## src/rtl/hazard_scoreboard.sv

```systemverilog
// Hazard controller for the 5-stage RV32 pipeline.
// A shift-register scoreboard tracks loads that have left EX but cannot be
// forwarded yet. Stall, bubble and flush controls are decoded combinationally
// from that state. Saturating counters record the stall, flush and
// memory-wait cycles.
module hazard_scoreboard #(
   parameter int REG_IDX_W = 5,
   parameter int LOAD_LAT  = 1,
   parameter int CNT_W     = 32
) (
   input  logic                 clk,
   input  logic                 rst,
   input  logic                 id_valid,
   input  logic [REG_IDX_W-1:0] id_rs1,
   input  logic [REG_IDX_W-1:0] id_rs2,
   input  logic                 id_use_rs1,
   input  logic                 id_use_rs2,
   input  logic                 ex_valid,
   input  logic [REG_IDX_W-1:0] ex_rd,
   input  logic                 ex_is_load,
   input  logic                 ex_redirect,
   input  logic                 mem_done,
   input  logic                 cnt_clear,
   output logic                 pc_enable,
   output logic                 if_id_enable,
   output logic                 if_id_clear,
   output logic                 id_ex_enable,
   output logic                 id_ex_clear,
   output logic                 ex_mem_enable,
   output logic                 mem_wb_enable,
   output logic [CNT_W-1:0]     stall_cnt,
   output logic [CNT_W-1:0]     flush_cnt,
   output logic [CNT_W-1:0]     memwait_cnt
);

   // With LOAD_LAT=1 there are no entries; one always-invalid slot keeps the
   // array shapes legal and the match logic uniform.
   localparam int N_ENT = LOAD_LAT - 1;
   localparam int N_ARR = (N_ENT > 0) ? N_ENT : 1;

   logic                 sb_v_q  [N_ARR];
   logic [REG_IDX_W-1:0] sb_rd_q [N_ARR];

   logic                 rs1_match;
   logic                 rs2_match;
   logic                 hazard;
   logic                 sel_freeze;
   logic                 sel_flush;
   logic                 sel_stall;
   logic [2:0]           cnt_hit;
   logic [2:0][CNT_W-1:0] cnt_all;

   generate
      if (N_ENT > 0) begin : g_sb
         logic                 sb_v_d  [N_ENT];
         logic [REG_IDX_W-1:0] sb_rd_d [N_ENT];

         // Shift loads down the scoreboard whenever the pipe advances; hold on memory wait
         always_comb begin
            for (int i = 0; i < N_ENT; i++) begin
               sb_v_d[i]  = sb_v_q[i];
               sb_rd_d[i] = sb_rd_q[i];
            end
            if (mem_done) begin
               sb_v_d[0]  = ex_valid & ex_is_load & (ex_rd != '0);
               sb_rd_d[0] = ex_rd;
               for (int i = 1; i < N_ENT; i++) begin
                  sb_v_d[i]  = sb_v_q[i-1];
                  sb_rd_d[i] = sb_rd_q[i-1];
               end
            end
         end

         // Scoreboard register; reset drops every pending load
         always_ff @(posedge clk or posedge rst) begin
            if (rst) begin
               for (int i = 0; i < N_ENT; i++) begin
                  sb_v_q[i]  <= 1'b0;
                  sb_rd_q[i] <= '0;
               end
            end else begin
               for (int i = 0; i < N_ENT; i++) begin
                  sb_v_q[i]  <= sb_v_d[i];
                  sb_rd_q[i] <= sb_rd_d[i];
               end
            end
         end
      end else begin : g_no_sb
         assign sb_v_q[0]  = 1'b0;
         assign sb_rd_q[0] = '0;
      end
   endgenerate

   // Compare ID sources against the EX load and every pending scoreboard entry
   always_comb begin
      rs1_match = ex_valid & ex_is_load & (ex_rd == id_rs1);
      rs2_match = ex_valid & ex_is_load & (ex_rd == id_rs2);
      for (int i = 0; i < N_ARR; i++) begin
         rs1_match = rs1_match | (sb_v_q[i] & (sb_rd_q[i] == id_rs1));
         rs2_match = rs2_match | (sb_v_q[i] & (sb_rd_q[i] == id_rs2));
      end
      hazard = id_valid &
               ((id_use_rs1 & (id_rs1 != '0) & rs1_match) |
                (id_use_rs2 & (id_rs2 != '0) & rs2_match));
   end

   // Priority decode: freeze, then redirect flush, then load-use bubble, else run
   always_comb begin
      sel_freeze    = 1'b0;
      sel_flush     = 1'b0;
      sel_stall     = 1'b0;
      pc_enable     = 1'b1;
      if_id_enable  = 1'b1;
      if_id_clear   = 1'b0;
      id_ex_enable  = 1'b1;
      id_ex_clear   = 1'b0;
      ex_mem_enable = 1'b1;
      mem_wb_enable = 1'b1;
      if (!mem_done) begin
         sel_freeze    = 1'b1;
         pc_enable     = 1'b0;
         if_id_enable  = 1'b0;
         id_ex_enable  = 1'b0;
         ex_mem_enable = 1'b0;
         mem_wb_enable = 1'b0;
      end else if (ex_redirect) begin
         // The ID instruction is wrong-path, so flushing beats a load-use stall
         sel_flush   = 1'b1;
         if_id_clear = 1'b1;
         id_ex_clear = 1'b1;
      end else if (hazard) begin
         sel_stall    = 1'b1;
         pc_enable    = 1'b0;
         if_id_enable = 1'b0;
         id_ex_clear  = 1'b1;
      end
   end

   assign cnt_hit = {sel_freeze, sel_flush, sel_stall};

   generate
      for (genvar gi = 0; gi < 3; gi++) begin : g_cnt
         logic [CNT_W-1:0] cnt_q;
         logic [CNT_W-1:0] cnt_d;

         // Saturating increment; clear takes priority
         always_comb begin
            cnt_d = cnt_q;
            if (cnt_clear) begin
               cnt_d = '0;
            end else if (cnt_hit[gi] && (cnt_q != '1)) begin
               cnt_d = cnt_q + 1'b1;
            end
         end

         // Counter register
         always_ff @(posedge clk or posedge rst) begin
            if (rst) begin
               cnt_q <= '0;
            end else begin
               cnt_q <= cnt_d;
            end
         end

         assign cnt_all[gi] = cnt_q;
      end
   endgenerate

   assign stall_cnt   = cnt_all[0];
   assign flush_cnt   = cnt_all[1];
   assign memwait_cnt = cnt_all[2];

endmodule

```

## config.mk

```make
export PLATFORM = asap7
export DESIGN_NAME = hazard_scoreboard
export DESIGN_NICKNAME = d
export VERILOG_FILES = /design/src/rtl/hazard_scoreboard.sv
export SDC_FILE = /design/constraint.sdc
export NUM_CORES = 1
export LEC_CHECK = 0
export ABC_AREA = 1
export BUFFER_PORTS_ARGS = -buffer_cell BUFx4_ASAP7_75t_R
export CORE_MARGIN = 2.5
export CORE_UTILIZATION = 45
export CORNER = WC
export CTS_BUF_LIST = BUFx4_ASAP7_75t_R
export CTS_CLUSTER_SIZE = 24
export DETAILED_ROUTE_END_ITERATION = 10
export PLACE_DENSITY = 0.67
export SYNTH_ARGS = -nofsm -noshare
export SYNTH_HDL_FRONTEND = slang
export SYNTH_SLANG_ARGS = --single-unit
```

## constraint.sdc

```tcl
# times in ps, capacitances in fF
create_clock -name clk -period 935 [get_ports clk]
set_clock_uncertainty 15 [all_clocks]
set_input_delay 93.5 -clock clk [delete_from_list [all_inputs] [get_ports clk]]
set_output_delay 93.5 -clock clk [all_outputs]
set_load 2 [all_outputs]
```

=== After elaboration in Yosys (flattened, before gate mapping) ===
Index checks and enable logic that the tools add are counted.

* Register bits: 96
* Bits in latches: 0
* Memory bits (writable): 0
* Bits in read-only memories: 0
* Logic and storage cells: 46
* Memories kept: 0

* $add $sub $neg: 3
* Multiply operators: 0
* Div/mod/pow operators: 0
* Magnitude comparators: 0
* Equality and inequality tests: 5
* Shift operators: 0
* Mux-type cells: 18
* Bitwise gates (word level): 9
* Reductions and logical operators: 8

{| class="wikitable"
|+ Operators with widths
! cell !! count
|-
| 2-to-1 mux 32 bit || 6
|-
| adder 32 x 1 -> 32 bit, second input constant || 3
|-
| inequality test 32 bit, second input constant || 3
|-
| 2-to-1 mux 1 bit || 12
|-
| == test 5 bit || 2
|-
| nonzero test 5 bit || 2
|-
| bitwise AND 1 bit || 8
|-
| nonzero test 2 bit || 3
|-
| logical AND 1 bit || 3
|-
| bitwise OR 1 bit || 1
|}

=== Logic depth before layout (Yosys ltp) ===
Gate-level depths: netlist of the first run.

* Depth in word-level cells: 11
* Mapped depth: 13
* Gate-level depth less buffers: 10

=== Least setup slack after synthesis of the first run ===
OpenSTA, ideal clock, no wires.

* Path type: reg-to-reg
* Start point: register g_cnt[1].cnt_q[0], in the netlist flush_cnt[0]
* End point: register g_cnt[1].cnt_q[1], in the netlist flush_cnt[1]
* Library setup time: 39.1 ps
* Data arrival time: 474.2 ps
* Data required time: 880.9 ps
* Setup slack: 406.7 ps
* Stages on the path, launching flop included: 12
* Path buffers: 2
* Period minus slack after synthesis: 528.3 ps
* Cell sequence: DFFASRHQNx1 NOR2x2 AND2x4 NAND2x2 NOR3x2 NAND3x2 OAI21x1 BUFx12f INVx11 BUFx12f NAND2x1 AOI21x1

* Word-level cells in the longest chain between the ends: 3
* Elaborated cells between the ends (all ways): 6

{| class="wikitable"
|+ RTL lines
! item !! line !! source
|-
| start: declaration || 143 || <nowiki>logic [CNT_W-1:0] cnt_q;</nowiki>
|-
| start signal: assignment || 161 || <nowiki>cnt_q <= cnt_d;</nowiki>
|-
| adder 32 x 1 -> 32 bit or inequality test 32 bit (tied branches) || 152, 151 ||
|-
| 2-to-1 mux 32 bit or logical AND 1 bit (tied branches) || 151 || <nowiki>end else if (cnt_hit[gi] && (cnt_q != '1)) begin</nowiki>
|-
| 2-to-1 mux 32 bit or nonzero test 2 bit (tied branches) || -- ||
|}

Parallel ways exist; a longest one is shown, timed or not. The select of a mux whose other input is x is not followed.
A chain may end at the register's enable or synchronous reset.

=== Worst setup path in the final report of the first run ===
* Start point: register g_cnt[2].cnt_q[1], in the netlist memwait_cnt[1]
* End point: register g_cnt[2].cnt_q[24], in the netlist memwait_cnt[24]

* Word-level cells in the longest chain between the ends: 3
* Elaborated cells between the ends (all ways): 6

{| class="wikitable"
|+ RTL lines
! item !! line
|-
| start: declaration || 143
|-
| start signal: assignment || 161
|-
| adder 32 x 1 -> 32 bit or inequality test 32 bit (tied branches) || 152, 151
|-
| 2-to-1 mux 32 bit or logical AND 1 bit (tied branches) || 151
|-
| 2-to-1 mux 32 bit or nonzero test 2 bit (tied branches) || --
|}

Parallel ways exist; a longest one is shown, timed or not. The select of a mux whose other input is x is not followed.

==> results of run 1 <==
-- cells in the final DEF (no fill, tap or decap), drive strengths merged, types with 10 or more instances in the layout --
cell	count
NAND2	162
BUF	143
INV	142
NOR2	119
DFFASRHQN	96
TIEHI	96
OAI21	90
AOI21	72
NAND3	45
XOR2	41
AND3	30
AND2	29
AO21	16
NOR3	15
AND4	10
OA21	10
-- through the flow --
| stage | area, µm² | hold WS (ps) | total power [mW] | std cells | worst slack (ps) |
|---|---|---|---|---|---|
| 3_3_place_gp | 137 | 72.8 | 0.0952 | 1247 | 283 |
| 3_5_place_dp | 137 | 74.0 | 0.0953 | 1247 | 277 |
| 6_report | 139 | 23.1 | 0.147 | 1263 | 280 |
| 4_1_cts | 139 | 21.9 | 0.148 | 1263 | 275 |
| 5_1_grt | 139 | 17.9 | 0.153 | 1263 | 245 |
| 2_1_floorplan | 124 | 69.3 | 0.0868 | 1033 | 378 |
-- metal layers --
metal,vias to the layer above,share of wire
M1,3265,-
M2,4644,0.39
M3,332,0.47
M4,69,0.11
M5,0,0.028
M6,0,0
M7,-,0
-- path summary, 6_finish.rpt --
path | from | to | slack (ps) | depth (start not counted)
min reg2reg | flush_cnt[17] | flush_cnt[17] | 74 | 1
min in group clk | cnt_clear | stall_cnt[23] | 26 | 2
min | rst | stall_cnt[2] | 23 | 2
max reg2reg | memwait_cnt[1] | memwait_cnt[24] | 280 | 9
max in group asynchronous | rst | flush_cnt[3] | 673 | 3
max | memwait_cnt[1] | memwait_cnt[24] | 280 | 9
-- cells by family after synthesis --
| group | synth area share |
|---|---|
| xor gates and xnor gates | 0.0654 |
| and+or+nand+nor | 0.362 |
| DFF | 0.303 |
| other | 0.000364 |
| buffers and inverters | 0.0865 |
| AOI/OAI and AO/OA | 0.183 |
-- state kept, by name, indices dropped and copies added (netlist names) --
name         count
stall_cnt       32
memwait_cnt     32
flush_cnt       32
-- worst max-delay path, stage by stage (launching register included) --
cell and delay [ps]:
DFFASRHQNx1 129, NOR2x2 36, NAND2x2 42, NOR3x1 56
NAND3x2 44, NOR3x2 37, AOI21x1 90, BUFx2 111
NAND3x1 29, NAND2x1 28
-- final cells by class --
class | instances | area share
tie cells | 96 | 0.0301
clock buffers | 9 | 0.00659
inverters | 137 | 0.0468
repair buffers | 134 | 0.0974
multi-input cells | 666 | 0.526
well taps | 118 | 0.0247
clock inverters | 7 | 0.00763
flip-flops and latches | 96 | 0.261
-- report_power, final --
group | switching [mW] | leakage, nW | internal (mW) | total (mW)
sequential | 0.00269 | 174 | 0.0545 | 0.0574
combinational | 0.0216 | 1460 | 0.0125 | 0.0355
clock | 0.0366 | 25.4 | 0.0172 | 0.0539
total | 0.0608 | 1660 | 0.0843 | 0.147
==> qor.yml, run 1 <==
cts_tree: "built"
row_count: 59
wirelength_mm: 2.61
core-area_um2: 259
cts_setup_buffers: 0
routedWlPerCell_um: 2.06
use_m2: 0.154
grt_util_m3: 0.133
period_share: 0.701
synth_area_leader_cell: "DFFASRHQNx1"
route.m3.wl_mm: 1.22
grt_pass1_wl_mm: 4.10
synth_cell_types: 35
ios: 128
initial_core_util: 0.464
cts_buffers: 9
register_area_um2: 36.4
tightest_slew_ps: 291
clk_latency_ps: 100
synth-seq-area-share: 0.303
max_cap_violations: 0
cp-end-kind: "register"
vias: 8310
critPathLaunchType: "register"
status: "complete, no violations"
fillCellCount: 1476
crit_type: "register to register"
drtAntennaViolNets: 0
timing.final.crit_period_ps: 655
synth.most_common_cell: "NAND2x1"
synthCells: 938
busiest_layer: "M2"
mappedNetlistArea_um2: 120
cts-hold-fix-buffers: 0
grt_setup_unrepaired: "no"
wl_m4_um: 286
overflow: 0
fin_util: 0.539
netlist_top_cells_area: "DFFASRHQNx1 30%, NAND2x1 11%, OAI21x1 8.7%"
multi_input_area_um2: 73.3
die_area_um2: 455
worst-path-max-fanout: 15
dr.pass1.iters: 4
cp.arrival_ps: 711
async_flop_share: 1.00
grt_util_all_layers: 0.0688
layout-drive-gt1-share: 0.255
die_h_um: 21.3
die_w_um: 21.3
power.leakage_nw: 1660
synthFlopType: "DFFASRHQNx1"
cts_sinks: 96
final-setup-viol-count: 0
syn_area_per_cell_um2: 0.128
htreeDepth: 3
ys_seq_elements: 96
drc_errors: 0
hold_violations: 0
num_antenna_cells: 0
area_delta_synth_final_pct: 16.1
nNetsFinal: 1165
cp.required_ps: 991
grt_start_max_net_pins: 69
maxSlewHeadroom: 0.0916
wl_m2_mm: 1.02
gp_congestion: 0.549
fmax_ghz: 1.53
drtIter0Drc: 166
grtUsagem4: 0.0327
ctsResizeCount: 0
yosysWarningCount: 1
synth_top_area_share: 0.303
port_buffers: 127
hp-class: "input pin to asynchronous set/reset pin"
dp_hpwl_mm: 2.04
grt_pass1_vias: 7731
slew_violations: 0
cts_root_buffer: "BUFx4"
pwr_density_cell_mw_per_mm2: 1050
fin_tns_setup_ps: 0
via_per_inst: 6.58
cts.path.max_buffers: 2
clk_pin_slew_ps: 51
yosys-top-cells-count: "152 x NAND2x1, 115 x INVx1, 113 x NOR2x1"
irDropWorstVdd_mv: 0.519
Note: power is estimated with default switching activity, not from simulation.
==> run 2: changes to the inputs <==
Settings changed: PLACE_DENSITY 0.67 to 0.69.
Clock period 935 ps to 550 ps, I/O delays scaled along.
==> qor.yml, run 2 (synthesis gave the netlist of run 1 again) <==
overflow: 0  # unchanged
die_h_um: 21.3  # unchanged
drtAntennaViolNets: 0  # unchanged
cts_setup_buffers: 0  # unchanged
hold_violations: 0  # unchanged
r2r_start: "flush_cnt[1]"  # was memwait_cnt[1]
gp_congestion: 0.557  # was 0.549
slew_violations: 0  # unchanged
multi_input_area_um2: 73.3  # unchanged
area_delta_synth_final_pct: 18.5  # was 16.1%
stdcell_area_um2: 142  # was 139 µm²
core-area_um2: 259  # unchanged
timing.final.crit_period_ps: 526  # was 655 ps
crit_type: "register to register"  # unchanged
period_share: 0.957  # was 0.701
reg2reg_depth: 10  # was 9
row_count: 59  # unchanged
cp.arrival_ps: 578  # was 711 ps
tightest_slew_ps: 233  # was 291 ps
register_area_um2: 36.4  # unchanged
layout-drive-gt1-share: 0.282  # was 0.255
dr.pass1.iters: 4  # unchanged
critPathLaunchType: "register"  # unchanged
whs_ps: 9.36  # was 23.1 ps
fin_tns_setup_ps: 0  # unchanged
final_cell_mix: "152 x NAND2x1, 136 x BUFx4, 113 x INVx1, 113 x NOR2x1"  # was 152 x NAND2x1, 135 x BUFx4, 113 x INVx1, 113 x NOR2x1
cp.required_ps: 601  # was 991 ps
startpoint: "flush_cnt[1]"  # was memwait_cnt[1]
maxSlewHeadroom: 0.271  # was 0.0916
cts.path.max_buffers: 2  # unchanged
grt_pass1_vias: 7893  # was 7731
clk_latency_ps: 100  # about the same
pwr-share-seq: 0.386  # was 0.391
hp-class: "input pin to register"  # was input pin to asynchronous set/reset pin
cts_root_buffer: "BUFx4"  # unchanged
power_mw: 0.248  # was 0.147 mW
final_cells: 1306  # was 1263
htreeDepth: 3  # unchanged
wirelength_mm: 2.67  # was 2.61 mm
drtIter0Drc: 159  # was 166
intPower_mw: 0.146  # was 0.0843 mW
num_antenna_cells: 0  # unchanged
fin_util: 0.550  # was 0.539
combPwrFrac: 0.263  # was 0.242
max_cap_violations: 0  # unchanged
worst-path-max-fanout: 24  # was 15
port_buffers: 127  # unchanged
drc_errors: 0  # unchanged
cts_sinks: 96  # unchanged
cts_tree: "built"  # unchanged
vias: 8708  # was 8310
dp_hpwl_mm: 2.12  # was 2.04 mm
power.leakage_nw: 1730  # was 1660 nW
p_sw_mw: 0.100  # was 0.0608 mW
via_per_inst: 6.67  # was 6.58
sw_frac_of_total: 0.404  # was 0.415
routedWlPerCell_um: 2.04  # was 2.06 µm
fillCellCount: 1457  # was 1476
worst_slack_ps: 23.9  # was 280 ps
cp-end-kind: "register"  # unchanged
status: "complete, no violations"  # unchanged
irDropWorstVdd_mv: 0.756  # was 0.519 mV
initial_core_util: 0.464  # unchanged
die_w_um: 21.3  # unchanged
pwr_density_cell_mw_per_mm2: 1740  # was 1050 mW/mm²
endpoint: "flush_cnt[13]"  # was memwait_cnt[24]
p_clk_frac: 0.352  # was 0.367
final-setup-viol-count: 0  # unchanged
dp.cells: 1288  # was 1247
fmax_ghz: 1.90  # was 1.53 GHz
grt_start_max_net_pins: 62  # was 69
cts_buffers: 9  # unchanged
clk_pin_slew_ps: 45  # was 51 ps
nNetsFinal: 1208  # was 1165
final_common_cell: "NAND2x1"  # unchanged
die_area_um2: 455  # unchanged
grt_setup_unrepaired: "no"  # unchanged
reg2reg_setup_slack_ps: 24  # was 280 ps
placed_cell_area_um2: 141  # was 137 µm²
grt_pass1_wl_mm: 4.20  # was 4.10 mm
pre_cts_slack_ps: 32.1  # was 277 ps
ios: 128  # unchanged
r2r_end: "flush_cnt[13]"  # was memwait_cnt[24]
grt_util_all_layers: 0.0706  # was 0.0688
[run 2: changes by cell type in the layout (fill, tap and decap cells not counted)]
cell / change
BUFx4: +1
BUFx6f: +2
INVx2: +3
BUFx5: +2
CKINVDCx5p33: -2
BUFx2: +33
BUFx3: +6
INVx3: -2
[run 2: timing repair]
item	in CTS	in global routing
hold buffers	2	0
setup endpoints to repair	0	3
gates resized for setup	0	1
hold endpoints to repair	11	0
[run 2: layout make-up]
type | instances | area share
tap | 118 | 0.0242
clock buffer | 10 | 0.00717
clock inverter | 6 | 0.00317
sequential | 96 | 0.256
multi-input combinational | 666 | 0.515
timing repair buffer | 177 | 0.120
inverter | 137 | 0.0459
tie | 96 | 0.0295
[run 2: worst min-delay path by stage]
stage,start,to,slack (ps),cells past startpoint
after floorplan,flush_cnt[17],flush_cnt[17],69,1
after global placement,flush_cnt[17],flush_cnt[17],73,1
after detailed placement,flush_cnt[17],flush_cnt[17],73,1
after CTS,cnt_clear,stall_cnt[24],10,3
after global routing,cnt_clear,stall_cnt[24],10,3
final,cnt_clear,stall_cnt[24],9,3
[run 2: power by group through the flow]
| stage | clock, mW | sequential (mW) | combinational, mW |
|---|---|---|---|
| 2_1_floorplan | 0 | 0.100 | 0.0466 |
| 3_3_place_gp | 0 | 0.0987 | 0.0652 |
| 3_5_place_dp | 0 | 0.0987 | 0.0655 |
| 4_1_cts | 0.0880 | 0.0955 | 0.0658 |
| 5_1_grt | 0.0938 | 0.0957 | 0.0689 |
| 6_report | 0.0872 | 0.0955 | 0.0650 |
[run 2: critical path: stages, from the launching register on]
cell         delay (ps)
DFFASRHQNx1         117
NOR2x2               29
AND2x4               37
NAND2x2              33
NOR3x2               46
NAND3x2              34
OAI21x1              34
BUFx6f               62
INVx11               35
NAND2x1              22
AOI21x1              19
[run 2: layer usage]
layer,wire length [µm],GRT usage,vias up,part of all wire
M7,0,0,-,0
M6,0,0,0,0
M5,76,0.0165,0,0.029
M4,318,0.0336,66,0.12
M3,1230,0.135,446,0.46
M2,1040,0.160,4845,0.39
M1,-,-,3351,-
==> run 3: changes to the inputs <==
Settings changed: CORE_ASPECT_RATIO from default to 2.
==> qor.yml, run 3 (synthesis gave the netlist of run 1 again) <==
path_cells: "NOR2x1 -> NAND2x2 -> NOR2x2 -> NAND2x2 -> NOR2x1 -> NAND3x1 -> OAI21x1 -> NOR2x2 -> BUFx3 -> OAI21x1 -> NAND2x1"  # was NOR2x2 -> AND2x4 -> NAND2x2 -> NOR3x2 -> NAND3x2 -> OAI21x1 -> BUFx6f -> INVx11 -> NAND2x1 -> AOI21x1
status: "complete, no violations"  # unchanged
maxSlewHeadroom: 0.305  # was 0.271
cp-end-kind: "register"  # unchanged
wl_m2_um: 907  # was 1.04 mm
reg2reg_depth: 11  # was 10
overflow: 0  # unchanged
worst-path-max-fanout: 14  # was 24
hold_violations: 0  # unchanged
whs_ps: 11.3  # was 9.36 ps
cts_sinks: 96  # unchanged
clk_pin_slew_ps: 42  # was 45 ps
drc_errors: 0  # unchanged
dp.cells: 1345  # was 1288
via_per_inst: 6.43  # was 6.67
hp-class: "input pin to register"  # unchanged
drtAntennaViolNets: 0  # unchanged
grt_pass1_vias: 8563  # was 7893
placed_cell_area_um2: 143  # was 141 µm²
cp.arrival_ps: 589  # was 578 ps
intPower_mw: 0.146  # about the same
vias: 8776  # was 8708
wl_m4_um: 305  # was 318 µm
register_area_um2: 36.4  # unchanged
clk_latency_ps: 101  # was 100 ps
cts.path.max_buffers: 2  # unchanged
power.leakage_nw: 1750  # was 1730 nW
fin_util: 0.554  # was 0.550
grt_pass1_wl_mm: 4.61  # was 4.20 mm
final_cell_mix: "152 x NAND2x1, 137 x BUFx4, 113 x INVx1, 113 x NOR2x1"  # was 152 x NAND2x1, 136 x BUFx4, 113 x INVx1, 113 x NOR2x1
pwr_density_cell_mw_per_mm2: 1690  # was 1740 mW/mm²
critPathSlowestCell: "DFFASRHQNx1"  # unchanged
whs_path_depth: 3  # unchanged
p_clk_frac: 0.339  # was 0.352
fmax_ghz: 1.90  # about the same
ios: 128  # unchanged
cp_num_cells: 11  # was 10
worst_slack_ps: 22.4  # was 23.9 ps
port_buffers: 127  # unchanged
slew_violations: 0  # unchanged
nNetsFinal: 1218  # was 1208
p_sw_mw: 0.0967  # was 0.100 mW
layout-drive-gt1-share: 0.287  # was 0.282
slowest_delay_ps: 108  # was 117 ps
dr.pass1.iters: 4  # unchanged
max_cap_violations: 0  # unchanged
power_mw: 0.245  # was 0.248 mW
grt_start_max_net_pins: 55  # was 62
final-setup-viol-count: 0  # unchanged
fillCellCount: 1488  # was 1457
cts_buffers: 9  # unchanged
grt_setup_unrepaired: "no"  # unchanged
drtIter0Drc: 110  # was 159
initial_core_util: 0.461  # was 0.464
critical-path-top-delay-family: "simple AND/OR/NAND/NOR gates"  # unchanged
cts_tree: "built"  # unchanged
row_count: 84  # was 59
dp_hpwl_mm: 2.48  # was 2.12 mm
area_delta_synth_final_pct: 20.3  # was 18.5%
critPathLaunchType: "register"  # unchanged
tightest_slew_ps: 222  # was 233 ps
htreeDepth: 3  # unchanged
routedWlPerCell_um: 2.22  # was 2.04 µm
wirelength_mm: 3.03  # was 2.67 mm
cp.required_ps: 611  # was 601 ps
final_common_cell: "NAND2x1"  # unchanged
route.m3.wl_mm: 1.72  # was 1.23 mm
timing.final.crit_period_ps: 528  # was 526 ps
stdcell_area_um2: 145  # was 142 µm²
die_area_um2: 465  # was 455 µm²
multi_input_area_um2: 73.3  # unchanged
die_w_um: 16.6  # was 21.3 µm
cts_root_buffer: "BUFx4"  # unchanged
gp_congestion: 0.588  # was 0.557
pwr-share-seq: 0.391  # was 0.386
combPwrFrac: 0.270  # was 0.263
crit_buf_inv: 1  # was 2
sw_frac_of_total: 0.395  # was 0.404
pre_cts_slack_ps: 2.79  # was 32.1 ps
core-area_um2: 261  # was 259 µm²
fin_tns_setup_ps: 0  # unchanged
final_cells: 1364  # was 1306
grt_util_all_layers: 0.0784  # was 0.0706
num_antenna_cells: 0  # unchanged
irDropWorstVdd_mv: 0.960  # was 0.756 mV
period_share: 0.959  # was 0.957
die_h_um: 28.1  # was 21.3 µm
crit_type: "register to register"  # unchanged
run 3: cell types whose count changed in the layout (fill, tap and decap cells not counted):
cell    previous run  this run
BUFx5              3         4
INVx5              1         0
BUFx4            136       137
INVx4              3         1
BUFx3              8         7
BUFx10             0         1
BUFx2             37        46
run 3: layer usage:
metal | track usage | vias up | share of wire
M7 | 0 | - | 0
M4 | 0.0363 | 61 | 0.10
M1 | - | 3369 | -
M5 | 0.0220 | 0 | 0.032
M2 | 0.130 | 4976 | 0.30
M3 | 0.188 | 370 | 0.57
M6 | 0 | 0 | 0
run 3: timing repair:
| item | CTS | global route |
|---|---|---|
| endpoints found under the setup margin | 3 | 7 |
| pin swaps | 1 | 0 |
| hold buffers | 2 | 0 |
| resized for setup | 1 | 0 |
| hold endpoints to repair | 61 | 0 |
| setup buffers | 2 | 1 |
run 3: final timing paths:
path,from,to,slack [ps]
max,stall_cnt[1],stall_cnt[0],22
min,cnt_clear,stall_cnt[22],11
max reg2reg,stall_cnt[1],stall_cnt[0],22
min reg2reg,memwait_cnt[23],memwait_cnt[23],76
max in group asynchronous,rst,stall_cnt[1],334
min in group asynchronous,rst,memwait_cnt[5],14
run 3: power groups by stage:
stage                     logic [mW]  clock network [mW]  registers [mW]
after floorplan               0.0466                   0           0.100
after global placement        0.0651                   0          0.0988
after detailed placement      0.0654                   0          0.0989
after CTS                     0.0661              0.0844          0.0958
after global routing          0.0692              0.0898          0.0958
final                         0.0660              0.0830          0.0957
run 3: tightest hold or removal path, cell delays in order:
cell and delay (ps):
BUFx2 19, BUFx5 52, AOI21x1 23
run 3: layout make-up:
type / count / area share
repair buffers: 187 / 0.124
clock buffers: 11 / 0.00776
flip-flops and latches: 96 / 0.252
clock inverters: 3 / 0.00121
multi-input cells: 666 / 0.507
tie cells: 96 / 0.0290
well taps: 168 / 0.0339
inverters: 137 / 0.0452
